$ cat config.mk
export PLATFORM = ihp-sg13g2
export DESIGN_NAME = mp_add_ctrl
export DESIGN_NICKNAME = d
export VERILOG_FILES = /design/src/rtl/mp_add_ctrl_pkg.sv /design/src/rtl/mp_add_ctrl_add16.sv /design/src/rtl/mp_add_ctrl.sv
export SDC_FILE = /design/constraint.sdc
export NUM_CORES = 1
export LEC_CHECK = 0
export ABC_AREA = 0
export BUFFER_PORTS_ARGS = -buffer_cell sg13g2_buf_2
export CAP_MARGIN = 30
export CORE_MARGIN = 24
export CORE_UTILIZATION = 50
export DETAILED_ROUTE_END_ITERATION = 6
export MAX_ROUTING_LAYER = Metal4
export PLACE_DENSITY = 0.73
export SLEW_MARGIN = 15
export SYNTH_ARGS = -nofsm -noshare
export SYNTH_HDL_FRONTEND = slang
export SYNTH_SLANG_ARGS = --single-unit
$ cat constraint.sdc
create_clock -name clk -period 3.25 [get_ports clk]
set_clock_uncertainty 0.05 [all_clocks]
set_input_delay 0.8125 -clock clk [delete_from_list [all_inputs] [get_ports clk]]
set_output_delay 0.8125 -clock clk [all_outputs]
set_load 0.05 [all_outputs]
$ cat src/rtl/mp_add_ctrl_pkg.sv
// Shared definitions for the multi-precision add/subtract controller:
// datapath word width, FSM state encoding and the overflow helper.
package mp_add_ctrl_pkg;

    // Width of the single time-shared adder and of every operand word.
    localparam int WORD_W = 16;

    typedef enum logic [1:0] {
        ST_IDLE = 2'd0,
        ST_ADD  = 2'd1,
        ST_DONE = 2'd2
    } state_t;

    // Two's-complement overflow: both operands share a sign that the
    // result does not. The B input is passed already inverted for subtraction.
    function automatic logic calc_ovf(input logic a_msb, input logic b_msb,
                                      input logic r_msb);
        return (a_msb == b_msb) && (r_msb != a_msb);
    endfunction

endpackage

$ cat src/rtl/mp_add_ctrl_add16.sv
// 16-bit ripple adder with carry-in and carry-out; the controller reuses
// this one instance for every word of the wide operation.
module add16_cin
    import mp_add_ctrl_pkg::*;
(
    input  logic [WORD_W-1:0] a,
    input  logic [WORD_W-1:0] b,
    input  logic              cin,
    output logic [WORD_W-1:0] sum,
    output logic              cout
);

    logic [WORD_W:0] w_full;

    // Widen by one bit so the carry-out falls out of the addition.
    assign w_full = {1'b0, a} + {1'b0, b} + {{WORD_W{1'b0}}, cin};
    assign sum    = w_full[WORD_W-1:0];
    assign cout   = w_full[WORD_W];

endmodule

$ cat src/rtl/mp_add_ctrl.sv
// Multi-precision adder/subtractor. Operands of N_WORDS 16-bit words are
// processed LSW first through one shared 16-bit adder, one word per cycle.
// Results and flags are registered and held until the next done pulse.
module mp_add_ctrl
    import mp_add_ctrl_pkg::*;
#(
    parameter int N_WORDS = 4
) (
    input  logic                      clk,
    input  logic                      rst_n,
    input  logic                      start,
    input  logic                      op_sub,
    input  logic [WORD_W*N_WORDS-1:0] a,
    input  logic [WORD_W*N_WORDS-1:0] b,
    output logic                      busy,
    output logic                      done,
    output logic [WORD_W*N_WORDS-1:0] sum,
    output logic                      cout,
    output logic                      zero,
    output logic                      sign,
    output logic                      parity,
    output logic                      overflow
);

    localparam int W       = WORD_W * N_WORDS;
    localparam int CNT_W   = (N_WORDS > 1) ? $clog2(N_WORDS) : 1;
    localparam int TOP_LSB = (N_WORDS - 1) * WORD_W;
    localparam logic [CNT_W-1:0] K_LAST = CNT_W'(N_WORDS - 1);

    state_t            r_state;
    logic [W-1:0]      r_a;
    logic [W-1:0]      r_b;        // B already inverted when subtracting
    logic [W-1:0]      r_work;
    logic              r_carry;
    logic [CNT_W-1:0]  r_k;
    logic              r_busy;
    logic              r_done;
    logic [W-1:0]      r_sum;
    logic              r_cout;
    logic              r_zero;
    logic              r_sign;
    logic              r_parity;
    logic              r_overflow;

    logic [WORD_W-1:0] w_a_word;
    logic [WORD_W-1:0] w_b_word;
    logic [WORD_W-1:0] w_add_sum;
    logic              w_add_cout;
    logic [W-1:0]      w_final;

    assign w_a_word = r_a[r_k*WORD_W +: WORD_W];
    assign w_b_word = r_b[r_k*WORD_W +: WORD_W];

    add16_cin u_add16 (
        .a    (w_a_word),
        .b    (w_b_word),
        .cin  (r_carry),
        .sum  (w_add_sum),
        .cout (w_add_cout)
    );

    // Full result as it will look once the top word is written, so the
    // outputs can load in the same edge that computes the last word.
    always_comb begin
        w_final = r_work;
        w_final[TOP_LSB +: WORD_W] = w_add_sum;
    end

    // Controller FSM, working registers and registered result outputs.
    always_ff @(posedge clk or negedge rst_n) begin
        if (!rst_n) begin
            r_state    <= ST_IDLE;
            r_a        <= '0;
            r_b        <= '0;
            r_work     <= '0;
            r_carry    <= 1'b0;
            r_k        <= '0;
            r_busy     <= 1'b0;
            r_done     <= 1'b0;
            r_sum      <= '0;
            r_cout     <= 1'b0;
            r_zero     <= 1'b0;
            r_sign     <= 1'b0;
            r_parity   <= 1'b0;
            r_overflow <= 1'b0;
        end else begin
            r_done <= 1'b0;
            case (r_state)
                // DONE behaves like IDLE for acceptance, enabling back-to-back ops.
                ST_IDLE, ST_DONE: begin
                    if (start) begin
                        r_a     <= a;
                        r_b     <= op_sub ? ~b : b;
                        r_carry <= op_sub;
                        r_k     <= '0;
                        r_busy  <= 1'b1;
                        r_state <= ST_ADD;
                    end else begin
                        r_state <= ST_IDLE;
                    end
                end
                ST_ADD: begin
                    r_work[r_k*WORD_W +: WORD_W] <= w_add_sum;
                    r_carry <= w_add_cout;
                    if (r_k == K_LAST) begin
                        r_k        <= '0;
                        r_busy     <= 1'b0;
                        r_done     <= 1'b1;
                        r_state    <= ST_DONE;
                        r_sum      <= w_final;
                        r_cout     <= w_add_cout;
                        r_zero     <= (w_final == '0);
                        r_sign     <= w_final[W-1];
                        r_parity   <= ~^w_final;
                        r_overflow <= calc_ovf(r_a[W-1], r_b[W-1], w_add_sum[WORD_W-1]);
                    end else begin
                        r_k <= r_k + 1'b1;
                    end
                end
                default: r_state <= ST_IDLE;
            endcase
        end
    end

    assign busy     = r_busy;
    assign done     = r_done;
    assign sum      = r_sum;
    assign cout     = r_cout;
    assign zero     = r_zero;
    assign sign     = r_sign;
    assign parity   = r_parity;
    assign overflow = r_overflow;

endmodule

After elaboration in Yosys (flattened, before gate mapping)
Index checks and enable logic that the tools add are counted.
{"block": "word_totals", "register_bits": 268, "in_bits": 132, "output_inout_bits": 71, "wordCells": 55}
{"block": "op_classes", "add_sub_neg": 4, "eq_ne": 7, "n_shift": 4, "n_mux": 15, "n_bitwise": 1, "reduce_logical": 10}
{"op": "64-bit by 7-bit variable part select with 16-bit output", "count": 2}
{"op": "64-bit bitwise mux", "count": 1}
{"op": "64-bit zero test", "count": 1}
{"op": "64-bit two-way mux", "count": 1}
{"op": "64-bit NOT", "count": 1}
{"op": "64-bit XNOR reduction", "count": 1}
{"op": "16-bit by 34-bit variable shift with 64-bit output (first input constant)", "count": 1}
{"op": "16-bit by 34-bit variable part select with 64-bit output", "count": 1}
{"op": "6-bit negation with 34-bit output", "count": 1}
{"op": "16-bit by 16-bit adder with 17-bit output", "count": 1}
{"op": "17-bit by 1-bit adder with 17-bit output", "count": 1}
{"op": "2-bit one-hot mux with 2 select lines", "count": 2}
{"op": "1-bit two-way mux", "count": 6}
{"op": "2-bit two-way mux", "count": 3}
{"op": "2-bit AND reduction", "count": 3}
{"op": "2-bit == test (second input constant)", "count": 2}
{"op": "2-bit inequality test (second input constant)", "count": 2}
{"op": "1-bit one-hot mux with 2 select lines", "count": 2}
{"op": "3-bit AND reduction", "count": 1}
{"op": "2-bit by 1-bit adder with 2-bit output (second input constant)", "count": 1}
{"op": "2-bit by 1-bit == test with 1-bit output (second input constant)", "count": 1}
{"op": "2-bit zero test", "count": 1}
{"op": "2-bit nonzero test", "count": 1}
{"op": "2-bit OR reduction", "count": 1}
{"op": "other kinds (3)", "count": 3}

Logic depth before layout (Yosys ltp)
Gate-level depths: netlist of the first run.
{"block": "logic_depth", "word_depth": 5, "ltp_mapped": 18, "ltp_nobuf": 16}

Hierarchy
A second synthesis of the first run with hierarchy kept.
{"block": "hier_totals", "hier_cells": 954, "area_unflattened_um2": 22260.7}
{"mod": "mp_add_ctrl", "n_inst": 1, "cells_each": 841, "area_each_um2": 21025.2}
{"mod": "add16_cin", "n_inst": 1, "cells_each": 113, "area_each_um2": 1235.5}

Worst setup path before layout of the first run
OpenSTA, ideal clock, no wires.
{"block": "synth_timing", "kind": "register to register", "start": "register r_k[1]", "end": "register r_parity, in the netlist parity", "setup_ps": 126, "t_arrival_ps": 2242, "required_ps": 3074, "setup_slack_ps": 832, "path_stages_with_launch": 17, "n_path_buf": 3, "period_less_slack_ps": 2418, "cell_sequence": "dfrbpq_1 > buf_16 > buf_8 > buf_4 > mux4_1 > xor2_1 > nand4_1 > nor2_1 > a21oi_1 > xnor2_1 > xnor2_1 > xnor2_1 > xnor2_1 > xnor2_1 > xnor2_1 > xnor2_1 > o21ai_1"}
{"block": "synth_via", "elab_chain_cells": 4}
{"element": "start, declared", "line": "mp_add_ctrl.sv:35", "rtl": "logic [CNT_W-1:0] r_k;"}
{"element": "start signal, assigned", "line": "mp_add_ctrl.sv:117", "rtl": "r_k <= r_k + 1'b1;"}
{"element": "64-bit by 7-bit variable part select with 16-bit output (on tied branches)", "line": "mp_add_ctrl.sv:51, mp_add_ctrl.sv:52"}
{"element": "16-bit by 16-bit adder with 17-bit output", "line": "mp_add_ctrl_add16.sv:16", "rtl": "assign w_full = {1'b0, a} + {1'b0, b} + {{WORD_W{1'b0}}, cin};"}
{"element": "17-bit by 1-bit adder with 17-bit output", "line": "mp_add_ctrl_add16.sv:16"}
{"element": "64-bit XNOR reduction", "line": "mp_add_ctrl.sv:114", "rtl": "r_parity <= ~^w_final;"}
{"element": "end signal, assigned", "line": "mp_add_ctrl.sv:114"}
{"element": "end, declared", "line": "mp_add_ctrl.sv:42", "rtl": "logic r_parity;"}
Several ways; a longest one is shown, not always the timed one.
A chain may end at the register's enable or synchronous reset.

Worst setup path in the final report of the first run
{"block": "layout_timing", "start": "register r_k[0]", "end": "register r_parity, in the netlist parity"}
Same word-level chain as after synthesis.

==> results of run 1 <==
## through the flow
stage / area [um2] / hold slack (ns) / worst slack (ns) / instances / utilization [%]
3_3_place_gp: 24100 / 0.223 / 0.391 / 1236 / 56.6
5_1_grt: 25800 / 0.243 / 0.114 / 1278 / 60.6
6_report: 25800 / 0.231 / 0.334 / 1278 / 60.6
4_1_cts: 25800 / 0.234 / 0.317 / 1278 / 60.6
3_5_place_dp: 24100 / 0.227 / 0.360 / 1236 / 56.6
2_1_floorplan: 21800 / 0.212 / 0.832 / 962 / -
## cells by family after synthesis
kind of cell	synth area share, %
AOI/OAI and AO/OA	5.70
xor gates and xnor gates	10.6
DFF	56.5
muxes	18.2
buffers and inverters	2.79
and+or+nand+nor	6.25
## worst max-delay path by stage
stage / endpoint / depth (start not counted) / start / slack [ns]
3_3_place_gp: parity$_DFFE_PN0P_ / 16 / r_k[1]$_DFFE_PN0P_ / 0.39
3_5_place_dp: parity$_DFFE_PN0P_ / 16 / r_k[1]$_DFFE_PN0P_ / 0.36
6_report: parity$_DFFE_PN0P_ / 17 / r_k[0]$_DFFE_PN0P_ / 0.33
4_1_cts: parity$_DFFE_PN0P_ / 16 / r_k[1]$_DFFE_PN0P_ / 0.32
5_1_grt: parity$_DFFE_PN0P_ / 17 / r_k[0]$_DFFE_PN0P_ / 0.11
2_1_floorplan: parity$_DFFE_PN0P_ / 16 / r_k[1]$_DFFE_PN0P_ / 0.83
## Yosys cell counts, types with 4 or more instances
master / number / share of area, %
o21ai_1: 89 / 3.7
mux2_1: 151 / 13
xnor2_1: 147 / 9.8
nor4_1: 14 / 0.70
xor2_1: 12 / 0.80
inv_1: 13 / 0.33
and2_1: 6 / 0.25
buf_1: 51 / 1.7
mux4_1: 32 / 5.6
nor2_1: 31 / 1.0
nor3_1: 4 / 0.17
a21oi_1: 30 / 1.3
nand4_1: 5 / 0.25
a21o_1: 5 / 0.29
nand2b_1: 5 / 0.21
dfrbpq_1: 251 / 56
nand2_1: 86 / 2.9
a22oi_1: 5 / 0.25
## cell usage in the layout, fill, tap and decap left out
cell type and instances:
o21ai_1 89, and3_2 1, buf_1 119, nor4_1 14
nand3b_1 1, xor2_1 12, nand2_1 86, and3_1 1
nand2b_1 5, a21o_2 1, a221oi_1 1, mux4_1 32
nor3_2 1, nor2b_1 3, inv_1 13, nor3_1 4
and2_1 6, or2_1 3, buf_4 4, nor2_2 2
buf_16 33, dfrbpq_1 251, xnor2_1 147, mux2_1 151
a21o_1 5, buf_8 9, or4_1 1, a21oi_1 30
a21oi_2 1, nand4_1 5, nor2_1 31, and4_1 1
a22oi_1 5, nand3_1 1, buf_2 209
## flip-flops by register name (all words and copies together) (netlist names), 2 cells and up
register and flops:
sum 64, r_a 64, r_work 48, r_state 2, r_b 64, r_k 2
## layer usage
| metal | vias to the layer above | wire [um] | part of all wire, % |
|---|---|---|---|
| Metal1 | 4223 | - | - |
| Metal2 | 3829 | 22400 | 51 |
| Metal3 | 127 | 20700 | 47 |
| Metal4 | 0 | 648 | 1.5 |
| Metal5 | - | 0 | 0 |
## tightest hold or removal path: cells and delay by family (launching register included)
| kind | cells | cell delay [ns] |
|---|---|---|
| DFF | 1 | 0.17 |
| AOI/OAI and AO/OA | 1 | 0.04 |
| and+or+nand+nor | 1 | 0.03 |
## final cells by class
type / count / share of cell area, %
Inverter: 13 / 0.275
Multi-Input combinational cell: 640 / 34.4
Sequential cell: 251 / 47.7
Timing Repair Buffer: 332 / 10.9
Clock buffer: 42 / 6.63
==> results_dict.tcl, run 1 <==
set metrics [dict create \
    slew_violations 0 \
    drt-pass1-iter-count 5 \
    rsz0062_at_grt "no" \
    gp_congestion 0.691 \
    crit_arrival_ns 3.03 \
    hold-path-cell-count 2 \
    ff2ff_path_depth 17 \
    drv_fanout 0 \
    min_from "r_b[15]$_DFFE_PN0P_" \
    use_metal2_pct 20.5 \
    ff_latch_area_mm2 0.0123 \
    cts_setup_buffers 0 \
    via_per_inst 6.40 \
    cts_tree "built" \
    num_vias 8179 \
    grt_pass1_wl_um 65200 \
    metal4_usage_pct 0.0662 \
    path_cells "buf_2 -> buf_1 -> mux4_1 -> nand2_1 -> nand2_1 -> o21ai_1 -> and3_2 -> nor2_2 -> a21oi_1 -> xnor2_1 -> xnor2_1 -> xnor2_1 -> xnor2_1 -> xnor2_1 -> xnor2_1 -> xnor2_1 -> o21ai_1" \
    final_antenna_net_count 0 \
    metal3_usage_pct 14.8 \
    drive_above_1_share_pct 20.4 \
    die_w_um 257 \
    clockBufferDepth 3 \
    drtIter0Drc 426 \
    synth_seq_cells 251 \
    worst_setup_path_end_kind "flip-flop" \
    die_y_um 257 \
    routed_wl_um 43800 \
    dp_hpwl_um 35400 \
    crit_buf_inv 2 \
    hold_viol 0 \
    path_common_cell "xnor2_1" \
    postCtsResizedCells 0 \
    io_pins 203 \
    worst-r2r-setup-slack_ns 0.33 \
    ys_seq_area_share_pct 56.5 \
    multi_input_comb_area_mm2 0.00887 \
    port_buffers 202 \
    tightestPinTransition_ns 0.566 \
    busiest_layer "Metal2" \
    wire_per_inst_um 34.3 \
    drcViolationCount 0 \
    fillCellCount 2040 \
    worstPathRequired_ns 3.36 \
    cap_violations 0 \
    crit_family "XOR/XNOR gates" \
    final-setup-viol-count 0 \
    htree_levels 3 \
    num_antenna_cells 0 \
    rows 54 \
    grt_overflow 0 \
    numCtsBuffers 41 \
    antenna_found_initial 0 \
    syn_inst 962 \
    ys.flop_type "dfrbpq_1" \
    outcome "finished clean" \
    grt_pass1_vias 8912 \
    grt_max_degree 9 \
    finalCritPeriodShare_pct 89.7 \
    holdBufCountCts 0 \
    path_class "flip-flop to flip-flop" \
    area_delta_synth_final_pct 18.3 \
    cp_slowest_stage_delay_ns 0.34 \
    maxSlewHeadroom_pct 77.4 \
    core_area_mm2 0.0425 \
    nNetsFinal 1411 \
    yosysUniqueCellTypes 35 \
    taps 0 \
    die-area_mm2 0.0659 \
    cts.sinks 251 \
    hold_path_class "flip-flop to flip-flop" \
    initial_core_util_pct 51.2 \
    clk_latency_ns 0.29 \
    path_clk_slew_ns 0.03 \
    yosys_warnings 1 \
    fmax_mhz 343 \
    syn-num-nets 1094 \
    fin_setup_tns_ns 0 \
    hold_end "r_b[15]$_DFFE_PN0P_" \
    cts.root.buffer_cell "buf_8" \
    grt_usage_pct 12.0 \
    syn_area_mm2 0.0218 \
    min_period_ns 2.92 \
    avgSynthCellArea_um2 22.6 \
    cp_max_fo 8 \
    reg2reg_from "r_k[0]$_DFFE_PN0P_" \
    start_kind "flip-flop" \
    r2r_end "parity$_DFFE_PN0P_" \
    cp_slowest_cell "dfrbpq_1" \
]
Power of run 1 is not shown: default switching activity piles up to over one toggle a cycle in this logic, so the estimate is an artifact.
==> inputs of run 2 (changes only) <==
- CTS_BUF_LIST: not set -> sg13g2_buf_8
- GPL_TIMING_DRIVEN: not set -> 1
==> run 2 against run 1 <==
Effect of this change:
- global-route usage shrank 0.095 points
- final cell count about the same
- register-to-register slack better by 0.03 ns
- first-iteration DRC count is 17% lower
- critical path type unchanged
==> results_dict.tcl, run 2 (synthesis gave the netlist of run 1 again) <==
set metrics [dict create \
    outcome "finished clean" \
    rsz0062_at_grt "no" \
    crit_arrival_ns 2.99 \
    ff_latch_area_mm2 0.0123 \
    hold_viol 0 \
    die_y_um 257 \
    postCtsResizedCells 0 \
    numCtsBuffers 41 \
    grt_pass1_vias 8924 \
    worstPathRequired_ns 3.35 \
    grt_max_degree 9 \
    drcViolationCount 0 \
    initial_core_util_pct 51.2 \
    path_clk_slew_ns 0.04 \
    fin_setup_tns_ns 0 \
    area_delta_synth_final_pct 15.0 \
    cts_setup_buffers 0 \
    crit_buf_inv 1 \
    placed_area_mm2 0.0241 \
    drive_above_1_share_pct 20.4 \
    grt_usage_pct 12.0 \
    fmax_mhz 346 \
    num_vias 8146 \
    start_kind "flip-flop" \
    final-setup-viol-count 0 \
    path_class "flip-flop to flip-flop" \
    path_common_cell "xnor2_1" \
    die-area_mm2 0.0659 \
    cp_slowest_cell "mux4_1" \
    grt_overflow 0 \
    drt-pass1-iter-count 4 \
    dp_hpwl_um 35400 \
    tightestPinTransition_ns 0.563 \
    io_pins 203 \
    cap_violations 0 \
    holdBufCountCts 0 \
    clk_latency_ns 0.28 \
    core_area_mm2 0.0425 \
    taps 0 \
    finalCritPeriodShare_pct 88.9 \
    drtIter0Drc 355 \
    cp_slowest_stage_delay_ns 0.34 \
    multi_input_comb_area_mm2 0.00887 \
    die_w_um 257 \
    cp_max_fo 8 \
    fillCellCount 2122 \
    drv_fanout 0 \
    gp_congestion 0.691 \
    cts_tree "built" \
    htree_levels 3 \
    cts.root.buffer_cell "buf_8" \
    via_per_inst 6.37 \
    num_antenna_cells 0 \
    routed_wl_um 43500 \
    layout_common_cells "251 x dfrbpq_1, 209 x buf_2, 151 x mux2_1, 147 x xnor2_1, 119 x buf_1" \
    hold_path_class "flip-flop to flip-flop" \
    min_period_ns 2.89 \
    final_area_mm2 0.0250 \
    final_util_pct 58.9 \
    final_antenna_net_count 0 \
    slew_violations 0 \
    worst_setup_path_end_kind "flip-flop" \
    grt_pass1_wl_um 64700 \
    crit_family "XOR/XNOR gates" \
    path_cells "buf_1 -> mux4_1 -> a22oi_1 -> nand2_1 -> o21ai_1 -> and3_2 -> nor2_2 -> a21oi_1 -> xnor2_1 -> xnor2_1 -> xnor2_1 -> xnor2_1 -> xnor2_1 -> xnor2_1 -> xnor2_1 -> o21ai_1" \
    clockBufferDepth 3 \
    nNetsFinal 1411 \
    final_common_cell "dfrbpq_1" \
    wire_per_inst_um 34.0 \
    cts.sinks 251 \
    rows 54 \
    port_buffers 202 \
    antenna_found_initial 0 \
    maxSlewHeadroom_pct 77.6 \
]
run 2: cell count changes in the layout (fill, tap and decap cells not counted), sizes merged:
cell  before  now
inv       13   15
buf      374  373
run 2: layer usage:
| layer | vias up | routed length, um | track usage, % |
|---|---|---|---|
| Metal5 | - | 0 | - |
| Metal3 | 114 | 20600 | 14.8 |
| Metal1 | 4212 | - | - |
| Metal4 | 0 | 812 | 0.0860 |
| Metal2 | 3820 | 22100 | 20.2 |
run 2: path summary, 6_finish.rpt:
path                                      from                  end  slack [ns]  cells past startpoint
setup / recovery            r_k[1]$_DFFE_PN0P_   parity$_DFFE_PN0P_        0.36                     16
setup reg to reg            r_k[1]$_DFFE_PN0P_   parity$_DFFE_PN0P_        0.36                     16
max in group asynchronous                rst_n  r_a[41]$_DFFE_PN0P_        1.58                      5
hold reg to reg            r_b[15]$_DFFE_PN0P_  r_b[15]$_DFFE_PN0P_        0.23                      2
min in group asynchronous                rst_n  r_b[19]$_DFFE_PN0P_        0.87                      2
hold / removal             r_b[15]$_DFFE_PN0P_  r_b[15]$_DFFE_PN0P_        0.23                      2
run 2: cell type report:
cell class / instances / share of cell area [%]
clock buffer: 41 / 3.86
clock inverter: 2 / 0.0652
sequential: 251 / 49.1
multi-input combinational: 640 / 35.4
timing repair buffer: 332 / 11.3
inverter: 13 / 0.283
run 2: per-stage QoR:
step,setup WS (ns),std cells,hold WS (ns)
6_report,0.361,1279,0.234
5_1_grt,0.114,1279,0.246
4_1_cts,0.320,1279,0.236
3_5_place_dp,0.360,1236,0.227
3_3_place_gp,0.391,1236,0.223
2_1_floorplan,0.832,962,0.212
run 2: worst register-to-register path, delay by kind of cell (launching register included):
kind	cells	stage delay, ns
AOI/OAI and AO/OA	4	0.46
xor gates and xnor gates	7	1.06
buffers and inverters	1	0.18
DFF	1	0.33
muxes	1	0.34
and+or+nand+nor	3	0.33
Power of run 2 is left out for the same reason.
==> inputs of run 3 (changes only) <==
- CELL_PAD_IN_SITES_DETAIL_PLACEMENT: not set -> 0
- CELL_PAD_IN_SITES_GLOBAL_PLACEMENT: not set -> 1
- CORE_UTILIZATION: 50 -> 48
- PLACE_DENSITY: 0.73 -> not set
- PLACE_DENSITY_LB_ADDON: not set -> 0.1
==> run 3 against run 2 <==
Effect of this change:
- first-iteration DRC count fell by 21%
- global-route usage fell by 0.38 points
- non-clock buffer count rose by 2
==> results_dict.tcl, run 3 (synthesis gave the netlist of run 1 again) <==
set metrics [dict create \
    cts.root.buffer_cell "buf_8" \
    path_class "flip-flop to flip-flop" \
    die_w_um 261 \
    metal4_usage_pct 0.378 \
    rsz0062_at_grt "no" \
    worst-r2r-setup-slack_ns 0.35 \
    antenna_found_initial 0 \
    hold-path-cell-count 2 \
    cts_setup_buffers 0 \
    min_period_ns 2.90 \
    taps 0 \
    grt_usage_pct 11.6 \
    cp_slowest_stage_delay_ns 0.33 \
    hold_viol 0 \
    clk_latency_ns 0.28 \
    r2r_end "parity$_DFFE_PN0P_" \
    area_delta_synth_final_pct 15.2 \
    drcViolationCount 0 \
    reg2reg_from "r_k[1]$_DFFE_PN0P_" \
    grt_overflow 0 \
    cp_max_fo 8 \
    die_y_um 261 \
    drv_fanout 0 \
    busiest_layer "Metal2" \
    fmax_mhz 345 \
    finalCritPeriodShare_pct 89.2 \
    layout_common_cells "251 x dfrbpq_1, 209 x buf_2, 151 x mux2_1, 147 x xnor2_1, 121 x buf_1" \
    wire_per_inst_um 34.4 \
    dp_hpwl_um 35700 \
    use_metal2_pct 19.3 \
    crit_buf_inv 1 \
    final_antenna_net_count 0 \
    worstPathRequired_ns 3.35 \
    clockBufferDepth 3 \
    rows 55 \
    final_common_cell "dfrbpq_1" \
    routed_wl_um 44000 \
    min_from "sum[55]$_DFFE_PN0P_" \
    hold_path_class "flip-flop to flip-flop" \
    cts_tree "built" \
    cap_violations 0 \
    hold_end "sum[55]$_DFFE_PN0P_" \
    crit_family "XOR/XNOR gates" \
    drive_above_1_share_pct 20.4 \
    path_clk_slew_ns 0.03 \
    core_area_mm2 0.0442 \
    start_kind "flip-flop" \
    cp_slowest_cell "mux4_1" \
    drtIter0Drc 281 \
    holdBufCountCts 0 \
    outcome "finished clean" \
    grt_pass1_wl_um 65300 \
    port_buffers 202 \
    grt_max_degree 9 \
    crit_arrival_ns 3.00 \
    io_pins 203 \
    tightestPinTransition_ns 0.676 \
    num_antenna_cells 0 \
    path_cells "buf_4 -> mux4_1 -> a22oi_1 -> nand2_1 -> o21ai_1 -> and3_2 -> nor2_2 -> a21oi_1 -> xnor2_1 -> xnor2_1 -> xnor2_1 -> xnor2_1 -> xnor2_1 -> xnor2_1 -> xnor2_1 -> o21ai_1" \
    gp_congestion 0.666 \
    worst_setup_path_end_kind "flip-flop" \
    path_common_cell "xnor2_1" \
    die-area_mm2 0.0681 \
    via_per_inst 6.18 \
    drt-pass1-iter-count 4 \
    fin_setup_tns_ns 0 \
    nNetsFinal 1413 \
    num_vias 7921 \
    numCtsBuffers 41 \
    slew_violations 0 \
    grt_pass1_vias 8819 \
    cts.sinks 251 \
    final_util_pct 56.7 \
    ff2ff_path_depth 16 \
    maxSlewHeadroom_pct 73.0 \
    postCtsResizedCells 0 \
    htree_levels 3 \
    final-setup-viol-count 0 \
    fillCellCount 2319 \
    initial_core_util_pct 49.3 \
    metal3_usage_pct 14.3 \
]
## run 3: cell types whose count changed in the layout (fill, tap and decap cells not counted), sizes merged
cell and delta:
buf +2
## run 3: tightest hold or removal path: stages (launching register included)
cell      delay [ns]
dfrbpq_1        0.18
nand2_1         0.04
o21ai_1         0.04
## run 3: through the flow
stage	instances	cell area, um2	setup WS, ns	hold slack [ns]
floorplan	962	21800	0.832	0.212
global placement	1238	24100	0.431	0.222
detailed placement	1238	24100	0.374	0.228
CTS	1281	25100	0.342	0.237
global route	1281	25100	0.0930	0.245
finish	1281	25100	0.350	0.235
## run 3: cell type report
class	count	area, um2	share of cell area [%]
Clock inverter	2	16.3	0.0651
Sequential cell	251	12300	49.0
Clock buffer	41	967	3.86
Timing Repair Buffer	334	2860	11.4
Inverter	13	70.8	0.282
Multi-Input combinational cell	640	8870	35.4
## run 3: worst max-delay path by stage
stage | start | endpoint | cells past startpoint
floorplan | r_k[1]$_DFFE_PN0P_ | parity$_DFFE_PN0P_ | 16
global placement | r_k[1]$_DFFE_PN0P_ | parity$_DFFE_PN0P_ | 16
detailed placement | r_k[1]$_DFFE_PN0P_ | parity$_DFFE_PN0P_ | 16
CTS | r_k[1]$_DFFE_PN0P_ | parity$_DFFE_PN0P_ | 16
global route | r_k[1]$_DFFE_PN0P_ | parity$_DFFE_PN0P_ | 16
finish | r_k[1]$_DFFE_PN0P_ | parity$_DFFE_PN0P_ | 16
## run 3: metal layers
layer / up-vias / wire, um
Metal1: 4224 / -
Metal5: - / 0
Metal4: 0 / 953
Metal3: 80 / 21000
Metal2: 3617 / 22100
Power of run 3 is left out for the same reason.
